Note: the PDK is modified. The flow below ran on ASAP7 with modified .lib files, in which the cells' delays, pin capacitances and power were randomly rescaled. The results are therefore not those of the original ASAP7. The other PDK files (.lef, .gds, wire RC) are unchanged.

<file path="config.mk">
export PLATFORM = asap7
export DESIGN_NAME = usb_stream_bridge
export DESIGN_NICKNAME = d
export VERILOG_FILES = /design/src/rtl/usb_stream_bridge_pkg.sv /design/src/rtl/usb_stream_bridge_stream_fifo.sv /design/src/rtl/usb_stream_bridge.sv
export SDC_FILE = /design/constraint.sdc
export NUM_CORES = 1
export LEC_CHECK = 0
export CAP_MARGIN = 20
export CELL_PAD_IN_SITES_DETAIL_PLACEMENT = 1
export CELL_PAD_IN_SITES_GLOBAL_PLACEMENT = 2
export CORE_MARGIN = 2
export CORE_UTILIZATION = 35
export CORNER = WC
export CTS_CLUSTER_DIAMETER = 30
export DETAILED_ROUTE_END_ITERATION = 16
export DONT_BUFFER_PORTS = 1
export GPL_ROUTABILITY_DRIVEN = 0
export PLACE_DENSITY = 0.76
export RECOVER_POWER = 100
export SYNTH_ARGS = -nofsm -noshare
export SYNTH_HDL_FRONTEND = slang
export SYNTH_SLANG_ARGS = --single-unit
export TNS_END_PERCENT = 20
export WC_NLDM_LIB_FILES = /design/modified/asap7sc7p5t_AO_RVT_SS_nldm_211120.lib /design/modified/asap7sc7p5t_INVBUF_RVT_SS_nldm_220122.lib /design/modified/asap7sc7p5t_OA_RVT_SS_nldm_211120.lib /design/modified/asap7sc7p5t_SIMPLE_RVT_SS_nldm_211120.lib /design/modified/asap7sc7p5t_SEQ_RVT_SS_nldm_220123.lib
</file>
<file path="constraint.sdc">
# times in ps, capacitances in fF
create_clock -name clk -period 2590 [get_ports clk]
set_input_delay 518 -clock clk [delete_from_list [all_inputs] [get_ports clk]]
set_output_delay 518 -clock clk [all_outputs]
set_load 1 [all_outputs]
</file>
<file path="src/rtl/usb_stream_bridge_pkg.sv">
// usb_stream_bridge shared definitions: register map,
// STATUS/CONTROL bit positions and the STATUS word builder.
package usb_stream_bridge_pkg;

    localparam logic [1:0] REG_STATUS  = 2'd0;
    localparam logic [1:0] REG_RX_DATA = 2'd1;
    localparam logic [1:0] REG_TX_DATA = 2'd2;
    localparam logic [1:0] REG_CONTROL = 2'd3;

    localparam int ST_RX_COUNT_LSB = 0;
    localparam int ST_TX_FREE_LSB  = 6;
    localparam int ST_TX_OVF       = 12;
    localparam int ST_RX_IRQ_EN    = 13;

    localparam int CTL_CLR_OVF  = 0;
    localparam int CTL_FLUSH_RX = 1;
    localparam int CTL_FLUSH_TX = 2;
    localparam int CTL_IRQ_EN   = 3;

    localparam int RX_VALID_BIT = 15;

    function automatic logic [15:0] status_word(
        input logic [5:0] rx_count,
        input logic [5:0] tx_free,
        input logic       tx_ovf,
        input logic       irq_en
    );
        logic [15:0] w;
        w = '0;
        w[ST_RX_COUNT_LSB +: 6] = rx_count;
        w[ST_TX_FREE_LSB +: 6]  = tx_free;
        w[ST_TX_OVF]            = tx_ovf;
        w[ST_RX_IRQ_EN]         = irq_en;
        return w;
    endfunction

endpackage

</file>
<file path="src/rtl/usb_stream_bridge_stream_fifo.sv">
// stream_fifo: synchronous FIFO with flush, occupancy count and a
// registered head output.
// Ports: clk/rst, push+din, pop, flush -> head, count, full, empty.
module stream_fifo #(
    parameter int WIDTH = 8,
    parameter int DEPTH = 16
) (
    input  logic                     clk,
    input  logic                     rst,
    input  logic                     push,
    input  logic [WIDTH-1:0]         din,
    input  logic                     pop,
    input  logic                     flush,
    output logic [WIDTH-1:0]         head,
    output logic [$clog2(DEPTH):0]   count,
    output logic                     full,
    output logic                     empty
);

    localparam int AW = $clog2(DEPTH);

    logic [WIDTH-1:0] mem [DEPTH];
    logic [AW-1:0]    wr_ptr;
    logic [AW-1:0]    rd_ptr;
    logic [AW-1:0]    rd_next;
    logic [AW:0]      cnt_d;
    logic [WIDTH-1:0] head_d;
    logic             push_ok;
    logic             pop_ok;

    assign full    = (count == (AW+1)'(DEPTH));
    assign empty   = (count == '0);
    assign push_ok = push & ~full & ~flush;
    assign pop_ok  = pop & ~empty & ~flush;
    assign rd_next = rd_ptr + AW'(pop_ok);

    always_comb begin
        cnt_d = count;
        if (flush) begin
            cnt_d = '0;
        end else begin
            unique case ({push_ok, pop_ok})
                2'b10:   cnt_d = count + 1'b1;
                2'b01:   cnt_d = count - 1'b1;
                default: cnt_d = count;
            endcase
        end
    end

    // The head register tracks the entry at rd_next after this edge.
    // A push lands on that slot only when the FIFO is draining to
    // empty (or is empty), so it bypasses memory. Empty reads as zero
    // so no stale byte is ever presented.
    always_comb begin
        head_d = '0;
        if (!flush && cnt_d != '0) begin
            if (push_ok && wr_ptr == rd_next) begin
                head_d = din;
            end else begin
                head_d = mem[rd_next];
            end
        end
    end

    always_ff @(posedge clk) begin
        if (push_ok) begin
            mem[wr_ptr] <= din;
        end
    end

    always_ff @(posedge clk or posedge rst) begin
        if (rst) begin
            wr_ptr <= '0;
            rd_ptr <= '0;
            count  <= '0;
            head   <= '0;
        end else begin
            count <= cnt_d;
            head  <= head_d;
            if (flush) begin
                wr_ptr <= '0;
                rd_ptr <= '0;
            end else begin
                if (push_ok) begin
                    wr_ptr <= wr_ptr + 1'b1;
                end
                rd_ptr <= rd_next;
            end
        end
    end

endmodule

</file>
<file path="src/rtl/usb_stream_bridge.sv">
// usb_stream_bridge: USB byte streams <-> four 16-bit bus registers.
// Ports: clk/rst; bus_addr/re/we/wdata/rdata; rx_* stream sink;
// tx_* stream source; irq (RX data available and enabled).
module usb_stream_bridge
    import usb_stream_bridge_pkg::*;
#(
    parameter int DEPTH = 16
) (
    input  logic        clk,
    input  logic        rst,
    input  logic [1:0]  bus_addr,
    input  logic        bus_re,
    input  logic        bus_we,
    input  logic [15:0] bus_wdata,
    output logic [15:0] bus_rdata,
    input  logic [7:0]  rx_data,
    input  logic        rx_valid,
    output logic        rx_ready,
    output logic [7:0]  tx_data,
    output logic        tx_valid,
    input  logic        tx_ready,
    output logic        irq
);

    localparam int CW = $clog2(DEPTH) + 1;

    logic [CW-1:0] rx_count;
    logic [CW-1:0] tx_count;
    logic [7:0]    rx_head;
    logic          rx_full;
    logic          rx_empty;
    logic          tx_full;
    logic          tx_empty;

    logic          started;
    logic          tx_ovf;
    logic          irq_en;

    logic          rd_status;
    logic          rd_rx;
    logic          rd_tx;
    logic          rd_ctl;
    logic          wr_tx;
    logic          wr_ctl;
    logic          flush_rx;
    logic          flush_tx;
    logic          clr_ovf;
    logic          ovf_set;
    logic          rx_push;
    logic          rx_pop;
    logic          tx_push;
    logic          tx_pop;

    logic [5:0]    tx_free;
    logic [15:0]   status_w;
    logic [15:0]   rx_word;
    logic [15:0]   ctl_word;
    logic [15:0]   rdata_d;
    logic          unused_wdata;

    assign unused_wdata = ^bus_wdata[15:8];

    assign rd_status = bus_re && bus_addr == REG_STATUS;
    assign rd_rx     = bus_re && bus_addr == REG_RX_DATA;
    assign rd_tx     = bus_re && bus_addr == REG_TX_DATA;
    assign rd_ctl    = bus_re && bus_addr == REG_CONTROL;
    assign wr_tx     = bus_we && bus_addr == REG_TX_DATA;
    assign wr_ctl    = bus_we && bus_addr == REG_CONTROL;

    assign flush_rx = wr_ctl & bus_wdata[CTL_FLUSH_RX];
    assign flush_tx = wr_ctl & bus_wdata[CTL_FLUSH_TX];
    assign clr_ovf  = wr_ctl & bus_wdata[CTL_CLR_OVF];

    // started keeps rx_ready low through reset and for the
    // first edge after release.
    assign rx_ready = started & ~rx_full;
    assign tx_valid = ~tx_empty;
    assign rx_push  = rx_valid & rx_ready;
    assign rx_pop   = rd_rx & ~rx_empty;
    assign tx_push  = wr_tx & ~tx_full;
    assign tx_pop   = tx_valid & tx_ready;
    // Full is judged on start-of-cycle state, so a same-cycle
    // pop does not rescue the byte.
    assign ovf_set  = wr_tx & tx_full & ~flush_tx;

    stream_fifo #(
        .WIDTH (8),
        .DEPTH (DEPTH)
    ) u_rx_fifo (
        .clk   (clk),
        .rst   (rst),
        .push  (rx_push),
        .din   (rx_data),
        .pop   (rx_pop),
        .flush (flush_rx),
        .head  (rx_head),
        .count (rx_count),
        .full  (rx_full),
        .empty (rx_empty)
    );

    stream_fifo #(
        .WIDTH (8),
        .DEPTH (DEPTH)
    ) u_tx_fifo (
        .clk   (clk),
        .rst   (rst),
        .push  (tx_push),
        .din   (bus_wdata[7:0]),
        .pop   (tx_pop),
        .flush (flush_tx),
        .head  (tx_data),
        .count (tx_count),
        .full  (tx_full),
        .empty (tx_empty)
    );

    assign tx_free  = 6'(DEPTH) - 6'(tx_count);
    assign status_w = status_word(6'(rx_count), tx_free,
                                  tx_ovf, irq_en);

    always_comb begin
        rx_word = '0;
        if (!rx_empty) begin
            rx_word[RX_VALID_BIT] = 1'b1;
            rx_word[7:0]          = rx_head;
        end
        ctl_word             = '0;
        ctl_word[CTL_IRQ_EN] = irq_en;
    end

    always_comb begin
        rdata_d = bus_rdata;
        unique case (1'b1)
            rd_status: rdata_d = status_w;
            rd_rx:     rdata_d = rx_word;
            rd_tx:     rdata_d = '0;
            rd_ctl:    rdata_d = ctl_word;
            default:   rdata_d = bus_rdata;
        endcase
    end

    always_ff @(posedge clk or posedge rst) begin
        if (rst) begin
            started   <= 1'b0;
            bus_rdata <= '0;
            tx_ovf    <= 1'b0;
            irq_en    <= 1'b0;
            irq       <= 1'b0;
        end else begin
            started   <= 1'b1;
            bus_rdata <= rdata_d;
            if (ovf_set) begin
                tx_ovf <= 1'b1;
            end else if (clr_ovf) begin
                tx_ovf <= 1'b0;
            end
            if (wr_ctl) begin
                irq_en <= bus_wdata[CTL_IRQ_EN];
            end
            irq <= irq_en & ~rx_empty;
        end
    end

endmodule
</file>
<file path="asap7_excerpts/config.mk">
# Excerpt of asap7/config.mk
# A value set with ?= is a default, which the design's own settings replace.
export DONT_USE_CELLS          = *x1p*_ASAP7* *xp*_ASAP7*
export DONT_USE_CELLS          += SDF* ICG*
export IO_PLACER_H             ?= M4
export IO_PLACER_V             ?= M5
export PLACE_DENSITY ?= 0.60
export MIN_ROUTING_LAYER       ?= M2
export MIN_CLK_ROUTING_LAYER   ?= M4
export MAX_ROUTING_LAYER       ?= M7
</file>
<file path="asap7_excerpts/tech.lef">
# Excerpt of asap7/lef/asap7_tech_1x_201209.lef
LAYER M2
  TYPE ROUTING ;
  DIRECTION HORIZONTAL ;
  WIDTH 0.018 ;
  PITCH 0.045 0.036 ;
END M2
LAYER M3
  TYPE ROUTING ;
  DIRECTION VERTICAL ;
  PITCH 0.036 ;
  WIDTH 0.018 ;
END M3
LAYER M4
  TYPE ROUTING ;
  DIRECTION HORIZONTAL ;
  PITCH 0.048 ;
  WIDTH 0.024 ;
END M4
LAYER M5
  TYPE ROUTING ;
  DIRECTION VERTICAL ;
  PITCH 0.048 ;
  WIDTH 0.024 ;
END M5
LAYER M6
  TYPE ROUTING ;
  DIRECTION HORIZONTAL ;
  PITCH 0.064 ;
  WIDTH 0.032 ;
END M6
LAYER M7
  TYPE ROUTING ;
  DIRECTION VERTICAL ;
  PITCH 0.064 ;
  WIDTH 0.032 ;
  TYPE ROUTING ;
  DIRECTION VERTICAL ;
END M7
# Excerpt of asap7/lef/asap7sc7p5t_28_R_1x_220121a.lef
SITE asap7sc7p5t
  CLASS CORE ;
  SIZE 0.054 BY 0.270 ;
END asap7sc7p5t
</file>
<file path="asap7_excerpts/setRC.tcl">
# Excerpt of asap7/setRC.tcl
# kohm/um and fF/um, for estimates until the routed wires are extracted.
set_layer_rc -layer M2 -resistance 4.62311E-02 -capacitance 1.84542E-01
set_layer_rc -layer M3 -resistance 3.63251E-02 -capacitance 1.53955E-01
set_layer_rc -layer M4 -resistance 2.03083E-02 -capacitance 1.89434E-01
set_layer_rc -layer M5 -resistance 1.93005E-02 -capacitance 1.71593E-01
set_layer_rc -layer M6 -resistance 1.18619E-02 -capacitance 1.76146E-01
set_layer_rc -layer M7 -resistance 1.25311E-02 -capacitance 1.47030E-01
set_wire_rc -signal -resistance 3.23151E-02 -capacitance 1.73323E-01
set_wire_rc -clock -resistance 5.13971E-02 -capacitance 1.44549E-01
</file>
<file path="asap7_excerpts/modified/cells.lib">
/* modified .lib (not the original values) */
/* Excerpt of the modified library that the flow read. It holds, for a selection of cell families,
   the type with the most instances after synthesis of the first run. It also covers part of the
   worst setup path after layout of the first run. Delay tables are given for some arcs of that
   path, cut to the rows and columns near its slews and loads. Of an arc's conditions, only those
   that set its delay on the path are kept. The other tables are samples, cut to their first index
   points. All files have the units and conditions of the first. Everything else is left out. */
/* /design/modified/asap7sc7p5t_AO_RVT_SS_nldm_211120.lib (modified) */
library (asap7sc7p5t_AO_RVT_SS_nldm_211120) {
  delay_model : table_lookup;
  capacitive_load_unit (1,ff);
  leakage_power_unit : "1pW";
  time_unit : "1ps";
  voltage_unit : "1V";
  nom_voltage : 0.63;
  lu_table_template (delay_template_7x7_x1) {
    variable_1 : input_net_transition;
    variable_2 : total_output_net_capacitance;
  }
  cell (AO21x1_ASAP7_75t_R) {
    area : 0.08748;
    leakage_power () {
      value : 2632.69;
    }
    pin (Y) {
      direction : output;
      function : "(A1 * A2) + (B)";
    }
    pin (A1) {
      direction : input;
      capacitance : 0.540231;
    }
    pin (A2) {
      direction : input;
      capacitance : 0.554665;
    }
    pin (B) {
      direction : input;
      capacitance : 0.555598;
    }
  }
  cell (AO33x2_ASAP7_75t_R) {
    area : 0.1458;
    pin (Y) {
      direction : output;
      function : "(A1 * A2 * A3) + (B1 * B2 * B3)";
      timing () {
        related_pin : "B1";
        timing_sense : positive_unate;
        timing_type : combinational;
        when : "(A1 * A2 * !A3 * B2 * B3)";
        cell_fall (delay_template_7x7_x1) {
          index_1 ("80, 160");
          index_2 ("1.44, 2.88, 5.76");
          values ( \
            "93.6669, 101.241, 113.074", \
            "117.896, 125.899, 138.279" \
          );
        }
      }
    }
    pin (A1) {
      direction : input;
      capacitance : 0.480016;
    }
    pin (A2) {
      direction : input;
      capacitance : 0.414828;
    }
    pin (A3) {
      direction : input;
      capacitance : 0.450214;
    }
    pin (B1) {
      direction : input;
      capacitance : 0.514657;
    }
    pin (B2) {
      direction : input;
      capacitance : 0.454014;
    }
    pin (B3) {
      direction : input;
      capacitance : 0.47579;
    }
  }
}
/* /design/modified/asap7sc7p5t_INVBUF_RVT_SS_nldm_220122.lib (modified) */
library (asap7sc7p5t_INVBUF_RVT_SS_nldm_211120) {
  lu_table_template (delay_template_7x7_x1) {
    variable_1 : input_net_transition;
    variable_2 : total_output_net_capacitance;
  }
  cell (BUFx2_ASAP7_75t_R) {
    area : 0.0729;
    leakage_power () {
      value : 3187.17;
    }
    pin (Y) {
      direction : output;
      function : "A";
      timing () {
        related_pin : "A";
        timing_sense : positive_unate;
        timing_type : combinational;
        cell_rise (delay_template_7x7_x1) {
          index_1 ("5, 10, 20");
          index_2 ("46.08, 92.16");
          values ( \
            "207.647, 389.031", \
            "209.924, 391.387", \
            "214.435, 395.823" \
          );
        }
      }
    }
    pin (A) {
      direction : input;
      capacitance : 0.430525;
    }
  }
  cell (INVx1_ASAP7_75t_R) {
    area : 0.04374;
    leakage_power () {
      value : 707.158;
    }
    pin (Y) {
      direction : output;
      function : "!A";
      timing () {
        related_pin : "A";
        timing_sense : negative_unate;
        timing_type : combinational;
        cell_rise (delay_template_7x7_x1) {
          index_1 ("5, 10");
          index_2 ("0.72, 1.44");
          values ( \
            "12.0226, 17.6942", \
            "14.1637, 19.8744" \
          );
        }
      }
    }
    pin (A) {
      direction : input;
      capacitance : 0.555615;
    }
  }
}
/* /design/modified/asap7sc7p5t_OA_RVT_SS_nldm_211120.lib (modified) */
library (asap7sc7p5t_OA_RVT_SS_nldm_211120) {
  lu_table_template (delay_template_7x7_x1) {
    variable_1 : input_net_transition;
    variable_2 : total_output_net_capacitance;
  }
  power_lut_template (power_template_7x7_x1) {
    variable_1 : input_transition_time;
    variable_2 : total_output_net_capacitance;
  }
  cell (OA211x2_ASAP7_75t_R) {
    area : 0.11664;
    pin (Y) {
      direction : output;
      function : "(A1 * B * C) + (A2 * B * C)";
      timing () {
        related_pin : "C";
        timing_sense : positive_unate;
        timing_type : combinational;
        when : "(A1 * A2 * B)";
        cell_fall (delay_template_7x7_x1) {
          index_1 ("10, 20, 40, 80");
          index_2 ("1.44, 2.88");
          values ( \
            "62.0092, 68.8563", \
            "65.6788, 72.5372", \
            "73.7697, 80.5896", \
            "90.1819, 96.9158" \
          );
        }
      }
    }
    pin (A1) {
      direction : input;
      capacitance : 0.438942;
    }
    pin (A2) {
      direction : input;
      capacitance : 0.466961;
    }
    pin (B) {
      direction : input;
      capacitance : 0.353994;
    }
    pin (C) {
      direction : input;
      capacitance : 0.363901;
    }
  }
  cell (OA21x2_ASAP7_75t_R) {
    area : 0.10206;
    leakage_power () {
      value : 2595.51;
    }
    pin (Y) {
      direction : output;
      function : "(A1 * B) + (A2 * B)";
      internal_power () {
        related_pin : "B";
        when : "(!A1 * A2)";
        rise_power (power_template_7x7_x1) {
          index_1 ("5, 10");
          index_2 ("1.44, 2.88");
          values ( \
            "0.188586, 0.19687", \
            "0.185947, 0.19394" \
          );
        }
      }
    }
    pin (A1) {
      direction : input;
      capacitance : 0.497615;
    }
    pin (A2) {
      direction : input;
      capacitance : 0.526636;
    }
    pin (B) {
      direction : input;
      capacitance : 0.51566;
    }
  }
}
/* /design/modified/asap7sc7p5t_SIMPLE_RVT_SS_nldm_211120.lib (modified) */
library (asap7sc7p5t_SIMPLE_RVT_SS_nldm_211120) {
  lu_table_template (delay_template_7x7_x1) {
    variable_1 : input_net_transition;
    variable_2 : total_output_net_capacitance;
  }
  power_lut_template (power_template_7x7_x1) {
    variable_1 : input_transition_time;
    variable_2 : total_output_net_capacitance;
  }
  cell (AND2x2_ASAP7_75t_R) {
    area : 0.08748;
    leakage_power () {
      value : 4245.9;
    }
    pin (Y) {
      direction : output;
      function : "(A * B)";
    }
    pin (A) {
      direction : input;
      capacitance : 0.519095;
    }
    pin (B) {
      direction : input;
      capacitance : 0.56885;
    }
  }
  cell (AND3x1_ASAP7_75t_R) {
    area : 0.08748;
    pin (Y) {
      direction : output;
      function : "(A * B * C)";
      timing () {
        related_pin : "A";
        timing_sense : positive_unate;
        timing_type : combinational;
        cell_rise (delay_template_7x7_x1) {
          index_1 ("40, 80, 160");
          index_2 ("0.72, 1.44");
          values ( \
            "42.2451, 48.0964", \
            "51.2541, 57.2655", \
            "64.2065, 70.3738" \
          );
        }
      }
    }
    pin (A) {
      direction : input;
      capacitance : 0.636455;
    }
    pin (B) {
      direction : input;
      capacitance : 0.592914;
    }
    pin (C) {
      direction : input;
      capacitance : 0.591998;
    }
  }
  cell (FAx1_ASAP7_75t_R) {
    area : 0.20412;
    leakage_power () {
      value : 3247.7;
    }
    pin (CON) {
      direction : output;
      function : "(!A * !B) + (!A * !CI) + (!B * !CI)";
      timing () {
        related_pin : "A";
        timing_sense : negative_unate;
        timing_type : combinational;
        cell_rise (delay_template_7x7_x1) {
          index_1 ("5, 10, 20");
          index_2 ("0.72, 1.44");
          values ( \
            "28.7339, 37.9261", \
            "30.4123, 39.6327", \
            "33.3771, 42.6302" \
          );
        }
      }
    }
    pin (SN) {
      direction : output;
      function : "(A * B * !CI) + (A * !B * CI) + (!A * B * CI) + (!A * !B * !CI)";
    }
    pin (A) {
      direction : input;
      capacitance : 1.64779;
    }
    pin (B) {
      direction : input;
      capacitance : 1.80297;
    }
    pin (CI) {
      direction : input;
      capacitance : 1.36818;
    }
  }
  cell (NAND2x1_ASAP7_75t_R) {
    area : 0.08748;
    leakage_power () {
      value : 1356.47;
    }
    pin (Y) {
      direction : output;
      function : "(!A) + (!B)";
      timing () {
        related_pin : "B";
        timing_sense : negative_unate;
        timing_type : combinational;
        cell_fall (delay_template_7x7_x1) {
          index_1 ("160, 320");
          index_2 ("0.72, 1.44, 2.88");
          values ( \
            "44.8292, 60.0902, 83.8888", \
            "54.747, 75.5529, 108.64" \
          );
        }
      }
      internal_power () {
        related_pin : "B";
        rise_power (power_template_7x7_x1) {
          index_1 ("5, 10, 20");
          index_2 ("0.72, 1.44");
          values ( \
            "0.198188, 0.204387", \
            "0.190048, 0.19781", \
            "0.183727, 0.187914" \
          );
        }
      }
    }
    pin (A) {
      direction : input;
      capacitance : 0.712172;
    }
    pin (B) {
      direction : input;
      capacitance : 0.711822;
    }
  }
  cell (NOR2x1_ASAP7_75t_R) {
    area : 0.08748;
    leakage_power () {
      value : 2353.4;
    }
    pin (Y) {
      direction : output;
      function : "(!A * !B)";
      timing () {
        related_pin : "A";
        timing_sense : negative_unate;
        timing_type : combinational;
        cell_rise (delay_template_7x7_x1) {
          index_1 ("5, 10");
          index_2 ("0.72, 1.44, 2.88");
          values ( \
            "19.662, 26.2187, 39.1888", \
            "21.9633, 28.5686, 41.592" \
          );
        }
      }
    }
    pin (A) {
      direction : input;
      capacitance : 0.911999;
    }
    pin (B) {
      direction : input;
      capacitance : 0.926984;
    }
  }
  cell (OR3x1_ASAP7_75t_R) {
    area : 0.08748;
    leakage_power () {
      value : 1069.55;
    }
    pin (Y) {
      direction : output;
      function : "(A) + (B) + (C)";
    }
    pin (A) {
      direction : input;
      capacitance : 0.565654;
    }
    pin (B) {
      direction : input;
      capacitance : 0.52623;
    }
    pin (C) {
      direction : input;
      capacitance : 0.526767;
    }
  }
  cell (OR4x2_ASAP7_75t_R) {
    area : 0.11664;
    pin (Y) {
      direction : output;
      function : "(A) + (B) + (C) + (D)";
      timing () {
        related_pin : "D";
        timing_sense : positive_unate;
        timing_type : combinational;
        cell_rise (delay_template_7x7_x1) {
          index_1 ("160, 320");
          index_2 ("1.44, 2.88, 5.76");
          values ( \
            "66.6373, 72.7372, 83.5219", \
            "86.7112, 93.6358, 104.758" \
          );
        }
      }
    }
    pin (A) {
      direction : input;
      capacitance : 0.568977;
    }
    pin (B) {
      direction : input;
      capacitance : 0.523001;
    }
    pin (C) {
      direction : input;
      capacitance : 0.520558;
    }
    pin (D) {
      direction : input;
      capacitance : 0.538984;
    }
  }
  cell (TIEHIx1_ASAP7_75t_R) {
    area : 0.04374;
    leakage_power () {
      value : 1.42194;
    }
    pin (H) {
      direction : output;
      function : "1";
    }
  }
  cell (XNOR2x2_ASAP7_75t_R) {
    area : 0.16038;
    leakage_power () {
      value : 6100.73;
    }
    pin (Y) {
      direction : output;
      function : "(A * B) + (!A * !B)";
      timing () {
        related_pin : "A";
        timing_sense : positive_unate;
        timing_type : combinational;
        when : "B";
        cell_rise (delay_template_7x7_x1) {
          index_1 ("5, 10, 20");
          index_2 ("1.44, 2.88, 5.76");
          values ( \
            "60.2624, 71.3839, 90.5998", \
            "62.7634, 73.8887, 93.1066", \
            "67.6925, 78.7975, 98.0213" \
          );
        }
      }
    }
    pin (A) {
      direction : input;
      capacitance : 0.956322;
    }
    pin (B) {
      direction : input;
      capacitance : 0.910318;
    }
  }
}
/* /design/modified/asap7sc7p5t_SEQ_RVT_SS_nldm_220123.lib (modified) */
library (asap7sc7p5t_SEQ_RVT_SS_nldm_220123) {
  lu_table_template (delay_template_7x7) {
    variable_1 : input_net_transition;
    variable_2 : total_output_net_capacitance;
  }
  power_lut_template (passive_power_template_7x1) {
    variable_1 : input_transition_time;
  }
  cell (DFFHQNx1_ASAP7_75t_R) {
    area : 0.2916;
    leakage_power () {
      value : 5005.7;
    }
    pin (QN) {
      direction : output;
      function : "IQN";
      timing () {
        related_pin : "CLK";
        timing_sense : non_unate;
        timing_type : rising_edge;
        cell_rise (delay_template_7x7) {
          index_1 ("5, 10");
          index_2 ("0.72, 1.44, 2.88");
          values ( \
            "78.5386, 87.2496, 101.513", \
            "80.5986, 89.3036, 103.574" \
          );
        }
      }
    }
    pin (CLK) {
      direction : input;
      capacitance : 0.352844;
      internal_power () {
        when : "(!D * !QN)";
        fall_power (passive_power_template_7x1) {
          index_1 ("5, 10, 20");
          values ( \
            "0.595719, 0.592943, 0.587535" \
          );
        }
      }
    }
    pin (D) {
      direction : input;
      capacitance : 0.414534;
    }
    ff (IQN,IQNN) {
      clocked_on : "CLK";
      next_state : "!D";
    }
  }
}
</file>
# results with the modified .lib
### Use of the excerpt's cells after synthesis of the first run

Cells by type
* NAND2x1: count 408, area 35.692 um^2
* DFFHQNx1: count 256, area 74.650 um^2
* OA21x2: count 202, area 20.616 um^2
* BUFx2: count 152, area 11.081 um^2
* INVx1: count 104, area 4.549 um^2
* AO21x1: count 84, area 7.348 um^2
* NOR2x1: count 70, area 6.124 um^2
* OR3x1: count 62, area 5.424 um^2
* AND2x2: count 55, area 4.811 um^2
* AO33x2: count 40, area 5.832 um^2
* AND3x1: count 22, area 1.925 um^2
* OA211x2: count 21, area 2.449 um^2
* XNOR2x2: count 18, area 2.887 um^2
* FAx1: count 2, area 0.408 um^2
* OR4x2: count 1, area 0.117 um^2
* TIEHIx1: count 1, area 0.044 um^2
* other types (37): count 278, area 51.220 um^2
* total: count 1776, area 235.175 um^2

### Slew, load and delay along the final worst setup path of the first run

Extracted parasitics: loads include the wires, and delays are computed at the effective capacitance, not at the whole load.

* kind: input to register
* arrival at the input port: 518.0 ps

Arc by arc
* NAND2x1: pins A -> Y, edge in and out fall -> rise, input wire delay 3.7 ps, slew at the input 11.8 ps, fanout 7, load 6.21 fF, cell delay 83.7 ps
* OR4x2: pins D -> Y, edge in and out rise -> rise, input wire delay 0.4 ps, slew at the input 160.1 ps, fanout 5, load 4.87 fF, cell delay 80.0 ps
* AND3x1: pins A -> Y, edge in and out rise -> rise, input wire delay 0.4 ps, slew at the input 48.0 ps, fanout 1, load 0.48 fF, cell delay 42.1 ps
* BUFx2: pins A -> Y, edge in and out rise -> rise, input wire delay 0.0 ps, slew at the input 17.6 ps, fanout 65, load 60.46 fF, cell delay 246.6 ps
* NAND2x1: pins B -> Y, edge in and out rise -> fall, input wire delay 46.1 ps, slew at the input 599.8 ps, fanout 1, load 0.82 fF, cell delay 76.4 ps
* AO33x2: pins B1 -> Y, edge in and out fall -> fall, input wire delay 0.1 ps, slew at the input 149.9 ps, fanout 1, load 1.64 fF, cell delay 115.9 ps
* OA33x2: pins B2 -> Y, edge in and out fall -> fall, input wire delay 0.3 ps, slew at the input 32.8 ps, fanout 1, load 1.70 fF, cell delay 70.2 ps
* OA211x2: pins C -> Y, edge in and out fall -> fall, input wire delay 0.4 ps, slew at the input 30.8 ps, fanout 1, load 1.15 fF, cell delay 68.7 ps

* arrival: 1353.2 ps
* required time: 2731.4 ps
* path slack: 1378.2 ps

# results with the modified .lib
==> flow_metrics.env, run 1 <==
export IMPL_grt_max_degree=66
export IMPL_yosysSeqAreaShare_pct=41.6
export IMPL_io_buffer_count=0
export IMPL_tightestPinTransition_ps=600
export IMPL_slew_viol_final=101
export IMPL_ys_ff_latch=317
export IMPL_clockRootBuffer="BUFx8"
export IMPL_first_global_vias=14116
export IMPL_dp_hpwl_mm=3.43
export IMPL_period_needed_ps=1212
export IMPL_clk_pin_slew_ps=25
export IMPL_clock_latency_ps=160
export IMPL_yosysUniqueCellTypes=53
export IMPL_fin_hold_ws_ps=83.6
export IMPL_die_w_um=29.9
export IMPL_setup_tns_ps=0
export IMPL_rows=95
export IMPL_finalNetCount=1738
export IMPL_die_y_um=29.9
export IMPL_final_layout_size_suffix_gt1_share_pct=25.7
export IMPL_cts_tree="done"
export IMPL_synthArstFlopShare_pct=19.2
export IMPL_setup_ws_ps=1378
export IMPL_required_ps=2731
export IMPL_slew_headroom_pct=-87.4
export IMPL_synthTopCellsByArea="DFFHQNx1 32%, NAND2x1 15%, DFFASRHQNx1 9.8%"
export IMPL_outcome="finished with violations"
export IMPL_core_area_um2=663
export IMPL_min_period_over_period_pct=46.8
export IMPL_firstDrtPassIters=7
export IMPL_end_kind="flop"
export IMPL_final_core_util_pct=36.3
export IMPL_place_ws_ps=1337
export IMPL_top_layer="M5"
export IMPL_syn_inst=1776
export IMPL_crit_fanout=65
export IMPL_synth_area_per_cell_um2=0.132
export IMPL_viasPerCell=7.75
export IMPL_final_cells=1957
export IMPL_hold_buffers=0
export IMPL_wl_m4_um=354
export IMPL_grt_util_all_layers_pct=6.91
export IMPL_numCtsBuffers=21
export IMPL_num_vias=15173
export IMPL_setup_viol=0
export IMPL_start_kind="input pin"
export IMPL_area_growth_pct=2.53
export IMPL_final_hold_viol_count=0
export IMPL_syn_area_um2=235
export IMPL_grt_pass1_wl_mm=8.02
export IMPL_htree_levels=1
export IMPL_io_pins=59
export IMPL_die_area_um2=895
export IMPL_arrival_ps=1353
export IMPL_m3_length_mm=2.54
export IMPL_insertedDiodeCount=0
export IMPL_worst_clock_skew_ps=16.2
export IMPL_clock_sinks=317
export IMPL_hold_path_class="reg -> reg"
export IMPL_post_cts_resized=0
export IMPL_ys_warn_count=1
export IMPL_yosys_area_top_type="DFFHQNx1"
export IMPL_gr_total_overflow=0
export IMPL_wl_m2_mm=2.29
export IMPL_violations="max-slew violations"
export IMPL_ir_drop_mv=0.703
export IMPL_max_cap_violations=0
export IMPL_wl_per_cell_um=2.71
export IMPL_max_clock_path_buffers=3
export IMPL_final_common_cell="NAND2x1"
export IMPL_placed_cells=1919
export IMPL_netlist_area_leader_share_pct=31.7
export IMPL_dr_first_iter_drc_count=308
export IMPL_rrSetupSlack_ps=1546
export IMPL_drc=0
export IMPL_leakage_uw=3.68
export IMPL_routed_wl_mm=5.31
export IMPL_p_per_area_nw_per_um2=2830
export IMPL_crit_type="in -> reg"
export IMPL_start_util_pct=35.4
export IMPL_synthFlopType="DFFHQNx1"
export IMPL_postCtsSetupBuffers=0
export IMPL_fmax_mhz=825
export IMPL_final_cell_mix="409 x NAND2x1, 256 x DFFHQNx1, 202 x OA21x2"
export IMPL_drtAntennaViolNets=0
export IMPL_rsz0062_at_grt="no"
logic make-up after synthesis:
family / Yosys count / share of synthesized area, %
buf+inv: 281 / 7.96
xor+xnor: 22 / 1.51
fa+ha+maj: 2 / 0.174
flops: 317 / 41.6
other cells: 2 / 0.0372
simple gates: 721 / 27.9
compound gates: 431 / 20.9
registers in the layout, indices dropped and copies added (netlist names), 5 cells and up:
| name | count |
|---|---|
| u_tx_fifo.mem | 128 |
| u_rx_fifo.head | 8 |
| u_rx_fifo.count | 5 |
| u_tx_fifo.count | 5 |
| u_rx_fifo.mem | 128 |
| bus_rdata | 15 |
| u_tx_fifo.head | 8 |
final timing paths:
path | cells past startpoint | start | endpoint
max in group asynchronous | 2 | rst | u_tx_fifo.head[6]
setup reg to reg | 8 | u_rx_fifo.count[2] | u_rx_fifo.head[0]
min in group asynchronous | 1 | rst | bus_rdata[15]
setup / recovery | 8 | bus_re | u_rx_fifo.head[0]
hold reg to reg | 1 | u_rx_fifo.head[5] | bus_rdata[5]
hold / removal | 1 | u_rx_fifo.head[5] | bus_rdata[5]
where the power goes:
| part | internal [uW] | switching (uW) | total, uW |
|---|---|---|---|
| Clock | 60.6 | 36.0 | 96.9 |
| Combinational | 164 | 115 | 281 |
| Sequential | 264 | 38.3 | 304 |
metal layers:
layer	GRT usage, %	vias up
M1	-	5796
M2	16.8	8697
M3	14.0	610
M4	1.58	70
M5	1.22	0
M6	0	0
M7	0	-
cell usage after synthesis (3+ instances only):
cell           n
BUFx3          9
AND4x1        30
AO21x1        84
OR3x1         62
OA211x2       21
AOI221x1       9
OA21x2       202
DFFHQNx1     256
BUFx2        152
AO32x1         3
AOI21x1        3
AO211x2        3
OR5x1         18
DFFASRHQNx1   61
BUFx6f        12
XNOR2x2       18
OA22x2         6
OR4x1         26
OR2x2         17
NAND2x1      408
AND2x2        55
AO221x1       10
AOI22x1       13
AO33x2        40
OAI22x1        5
OA33x2         9
INVx1        104
AND3x1        22
AO31x2         3
NOR2x1        70
OAI21x1       13
critical path, stage by stage:
cell and delay (ps):
NAND2x1 84, OR4x2 80, AND3x1 42, BUFx2 247, NAND2x1 76, AO33x2 116
OA33x2 70, OA211x2 69
per-stage QoR:
stage | area (um^2) | power (uW)
floorplan | 238 | 573
global placement | 233 | 587
detailed placement | 233 | 590
CTS | 242 | 684
global route | 241 | 704
finish | 241 | 682
cell type report:
class	count	area, um^2
Fill cell	3716	422
Multi-Input combinational cell	1176	118
Timing Repair Buffer	20	1.69
Inverter	105	4.61
Tap cell	238	6.94
Sequential cell	317	97.8
Clock inverter	6	0.685
Clock buffer	32	8.50
Tie cell	63	2.76
No activity file was read; power rests on OpenSTA's default activity.
==> run 2, diff against run 1 <==
Settings changed: PLACE_DENSITY 0.76 to 0.79.
Clock period 2590 ps to 1074 ps, I/O delays scaled along.
# results with the modified .lib
==> flow_metrics.env, run 2 (synthesis gave the netlist of run 1 again) <==
export IMPL_p_per_area_nw_per_um2=6780
export IMPL_fmax_mhz=1030
export IMPL_min_period_over_period_pct=90.3
export IMPL_final_hold_viol_count=0
export IMPL_die_w_um=29.9
export IMPL_final_cells=1964
export IMPL_rows=95
export IMPL_io_pins=59
export IMPL_num_vias=15254
export IMPL_drc=0
export IMPL_first_global_vias=14311
export IMPL_dp_hpwl_mm=3.48
export IMPL_clock_latency_ps=160
export IMPL_dr_first_iter_drc_count=355
export IMPL_leakage_uw=3.69
export IMPL_cts_tree="done"
export IMPL_setup_tns_ps=0
export IMPL_max_clock_path_buffers=3
export IMPL_io_buffer_count=0
export IMPL_max_cap_violations=0
export IMPL_numCtsBuffers=21
export IMPL_viasPerCell=7.77
export IMPL_start_kind="flop"
export IMPL_area_growth_pct=2.68
export IMPL_crit_type="reg -> reg"
export IMPL_power_uw=1640
export IMPL_postCtsSetupBuffers=0
export IMPL_placed_cells=1926
export IMPL_grt_pass1_wl_mm=7.99
export IMPL_clockRootBuffer="BUFx8"
export IMPL_crit_fanout=16
export IMPL_grt_max_degree=39
export IMPL_die_y_um=29.9
export IMPL_firstDrtPassIters=4
export IMPL_arrival_ps=1117
export IMPL_start_util_pct=35.4
export IMPL_core_area_um2=663
export IMPL_final_cell_mix="408 x NAND2x1, 256 x DFFHQNx1, 202 x OA21x2"
export IMPL_post_cts_resized=0
export IMPL_period_needed_ps=970
export IMPL_top_regs="u_rx_fifo.mem: 128 flops, u_tx_fifo.mem: 128 flops, bus_rdata: 15 flops"
export IMPL_die_area_um2=895
export IMPL_insertedDiodeCount=0
export IMPL_finalNetCount=1745
export IMPL_hold_path_class="in -> reg"
export IMPL_outcome="finished with violations"
export IMPL_drtAntennaViolNets=0
export IMPL_wl_per_cell_um=2.66
export IMPL_ir_drop_mv=2.01
export IMPL_violations="max-slew violations"
export IMPL_final_layout_size_suffix_gt1_share_pct=25.9
export IMPL_tightestPinTransition_ps=423
export IMPL_htree_levels=1
export IMPL_final_common_cell="NAND2x1"
export IMPL_setup_ws_ps=104
export IMPL_place_ws_ps=164
export IMPL_clk_pin_slew_ps=25
export IMPL_hold_buffers=0
export IMPL_grt_util_all_layers_pct=6.85
export IMPL_rsz0062_at_grt="no"
export IMPL_end_kind="flop"
export IMPL_gr_total_overflow=0
export IMPL_worst_clock_skew_ps=17.8
export IMPL_setup_viol=0
export IMPL_slew_headroom_pct=-32.3
export IMPL_clock_sinks=317
export IMPL_slew_viol_final=34
export IMPL_required_ps=1221
export IMPL_routed_wl_mm=5.22
-- run 2: cell types whose count changed in the layout (fill, tap and decap cells not counted), moves of 2 or more --
cell / previous run / this run
BUFx3: 11 / 16
BUFx12f: 2 / 0
BUFx6f: 1 / 5
INVx3: 3 / 1
-- run 2: area by class of cell --
cell class | count | area (um^2)
Tie cell | 63 | 2.76
Inverter | 105 | 4.59
Clock buffer | 31 | 8.05
Fill cell | 3740 | 422
Sequential cell | 317 | 97.8
Tap cell | 238 | 6.94
Timing Repair Buffer | 27 | 2.57
Multi-Input combinational cell | 1176 | 118
Clock inverter | 7 | 0.744
-- run 2: per-layer routing --
metal | routed length (um) | part of all wire (%) | GRT usage, %
M7 | 0 | 0 | 0
M2 | 2210 | 42 | 16.5
M4 | 376 | 7.2 | 1.47
M6 | 0 | 0 | 0
M5 | 132 | 2.5 | 1.29
M3 | 2490 | 48 | 13.9
-- run 2: critical path, stage by stage (launching register included) --
cell and delay [ps]:
DFFASRHQNx1 152, AND5x1 115, OR5x1 104, XNOR2x1 111, NOR2x1 176, AO33x2 145, OA33x2 74, OA211x2 70
-- run 2: stage by stage --
stage	area (um^2)	hold slack (ps)	util (%)
floorplan	238	85.1	-
global placement	233	86.4	35.2
detailed placement	233	88.4	35.2
CTS	242	30.4	36.5
global route	241	26.5	36.4
finish	241	41.4	36.4
-- run 2: power by group --
| group | switching, uW | internal, uW |
|---|---|---|
| Clock | 84.5 | 139 |
| Sequential | 88.6 | 637 |
| Combinational | 284 | 400 |
-- run 2: final timing paths --
path / start / slack [ps] / endpoint / cells after the start
min in group asynchronous: rst / 135 / u_rx_fifo.count[1] / 1
min reg2reg: u_rx_fifo.head[5] / 88 / bus_rdata[5] / 1
max in group asynchronous: rst / 643 / u_tx_fifo.head[7] / 2
max reg2reg: u_rx_fifo.count[0] / 104 / u_rx_fifo.head[2] / 7
max: u_rx_fifo.count[0] / 104 / u_rx_fifo.head[2] / 7
min: bus_re / 41 / bus_rdata[5] / 1
==> run 3, diff against run 2 <==
Settings changed: CORE_UTILIZATION 35 to 39, PLACE_DENSITY 0.79 to 0.85.
# results with the modified .lib
==> flow_metrics.env, run 3 (synthesis gave the netlist of run 1 again) <==
export IMPL_min_period_over_period_pct=89.3
export IMPL_rsz0062_at_grt="no"
export IMPL_hold_buffers=0
export IMPL_fmax_mhz=1040
export IMPL_numCtsBuffers=21
export IMPL_drtAntennaViolNets=0
export IMPL_crit_fanout=16
export IMPL_top_regs="u_rx_fifo.mem: 128 flops, u_tx_fifo.mem: 128 flops, bus_rdata: 15 flops"
export IMPL_hold_path_class="in -> reg"
export IMPL_multi_input_area_um2=118
export IMPL_ir_drop_mv=1.70
export IMPL_slew_viol_final=27
export IMPL_rrSetupSlack_ps=115
export IMPL_clockRootBuffer="BUFx8"
export IMPL_grt_util_all_layers_pct=7.32
export IMPL_rr_worst_depth=7
export IMPL_final_layout_size_suffix_gt1_share_pct=25.6
export IMPL_end_kind="flop"
export IMPL_postCtsSetupBuffers=0
export IMPL_io_pins=59
export IMPL_p_per_area_nw_per_um2=6850
export IMPL_die_w_um=28.6
export IMPL_path_cells="AND5x1 > OR5x1 > XNOR2x1 > NOR2x1 > AO33x2 > OA33x2 > OA211x2"
export IMPL_final_hold_viol_count=0
export IMPL_endpoint="u_rx_fifo.head[3]"
export IMPL_required_ps=1221
export IMPL_setup_viol=0
export IMPL_core_area_um2=594
export IMPL_grt_pass1_wl_mm=7.89
export IMPL_firstDrtPassIters=4
export IMPL_leakage_uw=3.70
export IMPL_critPathSlowestCell="NOR2x1"
export IMPL_path_depth=7
export IMPL_arrival_ps=1106
export IMPL_num_vias=15210
export IMPL_max_cap_violations=0
export IMPL_finalNetCount=1737
export IMPL_post_cts_resized=0
export IMPL_gr_total_overflow=0
export IMPL_area_growth_pct=1.95
export IMPL_cts_tree="done"
export IMPL_clock_latency_ps=161
export IMPL_cp_num_buf_inv=0
export IMPL_clk_pin_slew_ps=25
export IMPL_final_core_util_pct=40.3
export IMPL_io_buffer_count=0
export IMPL_crit_family="simple AND/OR/NAND/NOR gates"
export IMPL_crit_path_max_incr_delay_ps=167
export IMPL_tightestPinTransition_ps=378
export IMPL_grt_max_degree=66
export IMPL_dr_first_iter_drc_count=396
export IMPL_ff_latch_area_um2=97.8
export IMPL_clock_sinks=317
export IMPL_max_clock_path_buffers=3
export IMPL_final_cell_mix="408 x NAND2x1, 256 x DFFHQNx1, 202 x OA21x2"
export IMPL_outcome="finished with violations"
export IMPL_die_y_um=28.6
export IMPL_r2r_end="u_rx_fifo.head[3]"
export IMPL_viasPerCell=8.01
export IMPL_setup_tns_ps=0
export IMPL_period_needed_ps=959
export IMPL_drc=0
export IMPL_insertedDiodeCount=0
export IMPL_slew_headroom_pct=-18.2
export IMPL_final_common_cell="NAND2x1"
export IMPL_fillerInstances=3387
export IMPL_routed_wl_mm=5.13
export IMPL_crit_start="u_rx_fifo.count[2]"
export IMPL_die_area_um2=815
export IMPL_start_util_pct=39.6
export IMPL_dp_hpwl_mm=3.39
export IMPL_rows=90
export IMPL_rr_startpoint="u_rx_fifo.count[2]"
export IMPL_wl_per_cell_um=2.70
export IMPL_first_global_vias=14180
export IMPL_violations="max-slew violations"
export IMPL_htree_levels=1
export IMPL_worst_clock_skew_ps=17.1
export IMPL_crit_type="reg -> reg"
export IMPL_start_kind="flop"
run 3: routing by layer:
metal  vias up  routed length (um)  GRT usage (%)
M1        5793                   -              -
M2        8704                2140           17.7
M3         651                2540           15.2
M4          62                 377           1.44
M5           0                  79           1.01
M6           0                   0              0
M7           -                   0              0
run 3: metrics by stage:
stage	hold WS, ps	area (um^2)	instances	power, uW	setup slack, ps
6_report	37.9	240	1898	1640	115
5_1_grt	25.8	240	1898	1690	80.3
4_1_cts	30.8	240	1898	1650	157
3_5_place_dp	87.3	231	1860	1420	167
3_3_place_gp	86.4	231	1860	1410	173
2_1_floorplan	85.1	238	1837	1380	97.1
run 3: layout make-up:
| cell class | instances | area share, % |
|---|---|---|
| inverter | 105 | 1.92 |
| clock buffer | 33 | 3.68 |
| tie | 63 | 1.15 |
| tap | 180 | 2.19 |
| clock inverter | 5 | 0.261 |
| sequential | 317 | 40.8 |
| multi-input combinational | 1176 | 49.3 |
| timing repair buffer | 19 | 0.736 |
run 3: worst register-to-register path, stage delays in order (launching register included):
cell,delay [ps]
DFFASRHQNx1,164
AND5x1,117
OR5x1,104
XNOR2x1,111
NOR2x1,167
AO33x2,146
OA33x2,70
OA211x2,68
run 3: worst min-delay path by stage:
| stage | from | endpoint | depth (start not counted) |
|---|---|---|---|
| final | bus_re | bus_rdata[5] | 1 |
| after global routing | bus_re | bus_rdata[5] | 1 |
| after CTS | bus_re | bus_rdata[5] | 1 |
| after detailed placement | u_rx_fifo.head[5] | bus_rdata[5] | 1 |
| after global placement | u_rx_fifo.head[5] | bus_rdata[5] | 1 |
| after floorplan | u_rx_fifo.head[5] | bus_rdata[5] | 1 |
run 3: report_power, final:
part	leakage [uW]	switching [uW]	internal (uW)	total (uW)
Combinational	1.80	275	394	671
Sequential	1.57	94.7	637	733
Clock	0.325	85.8	152	238
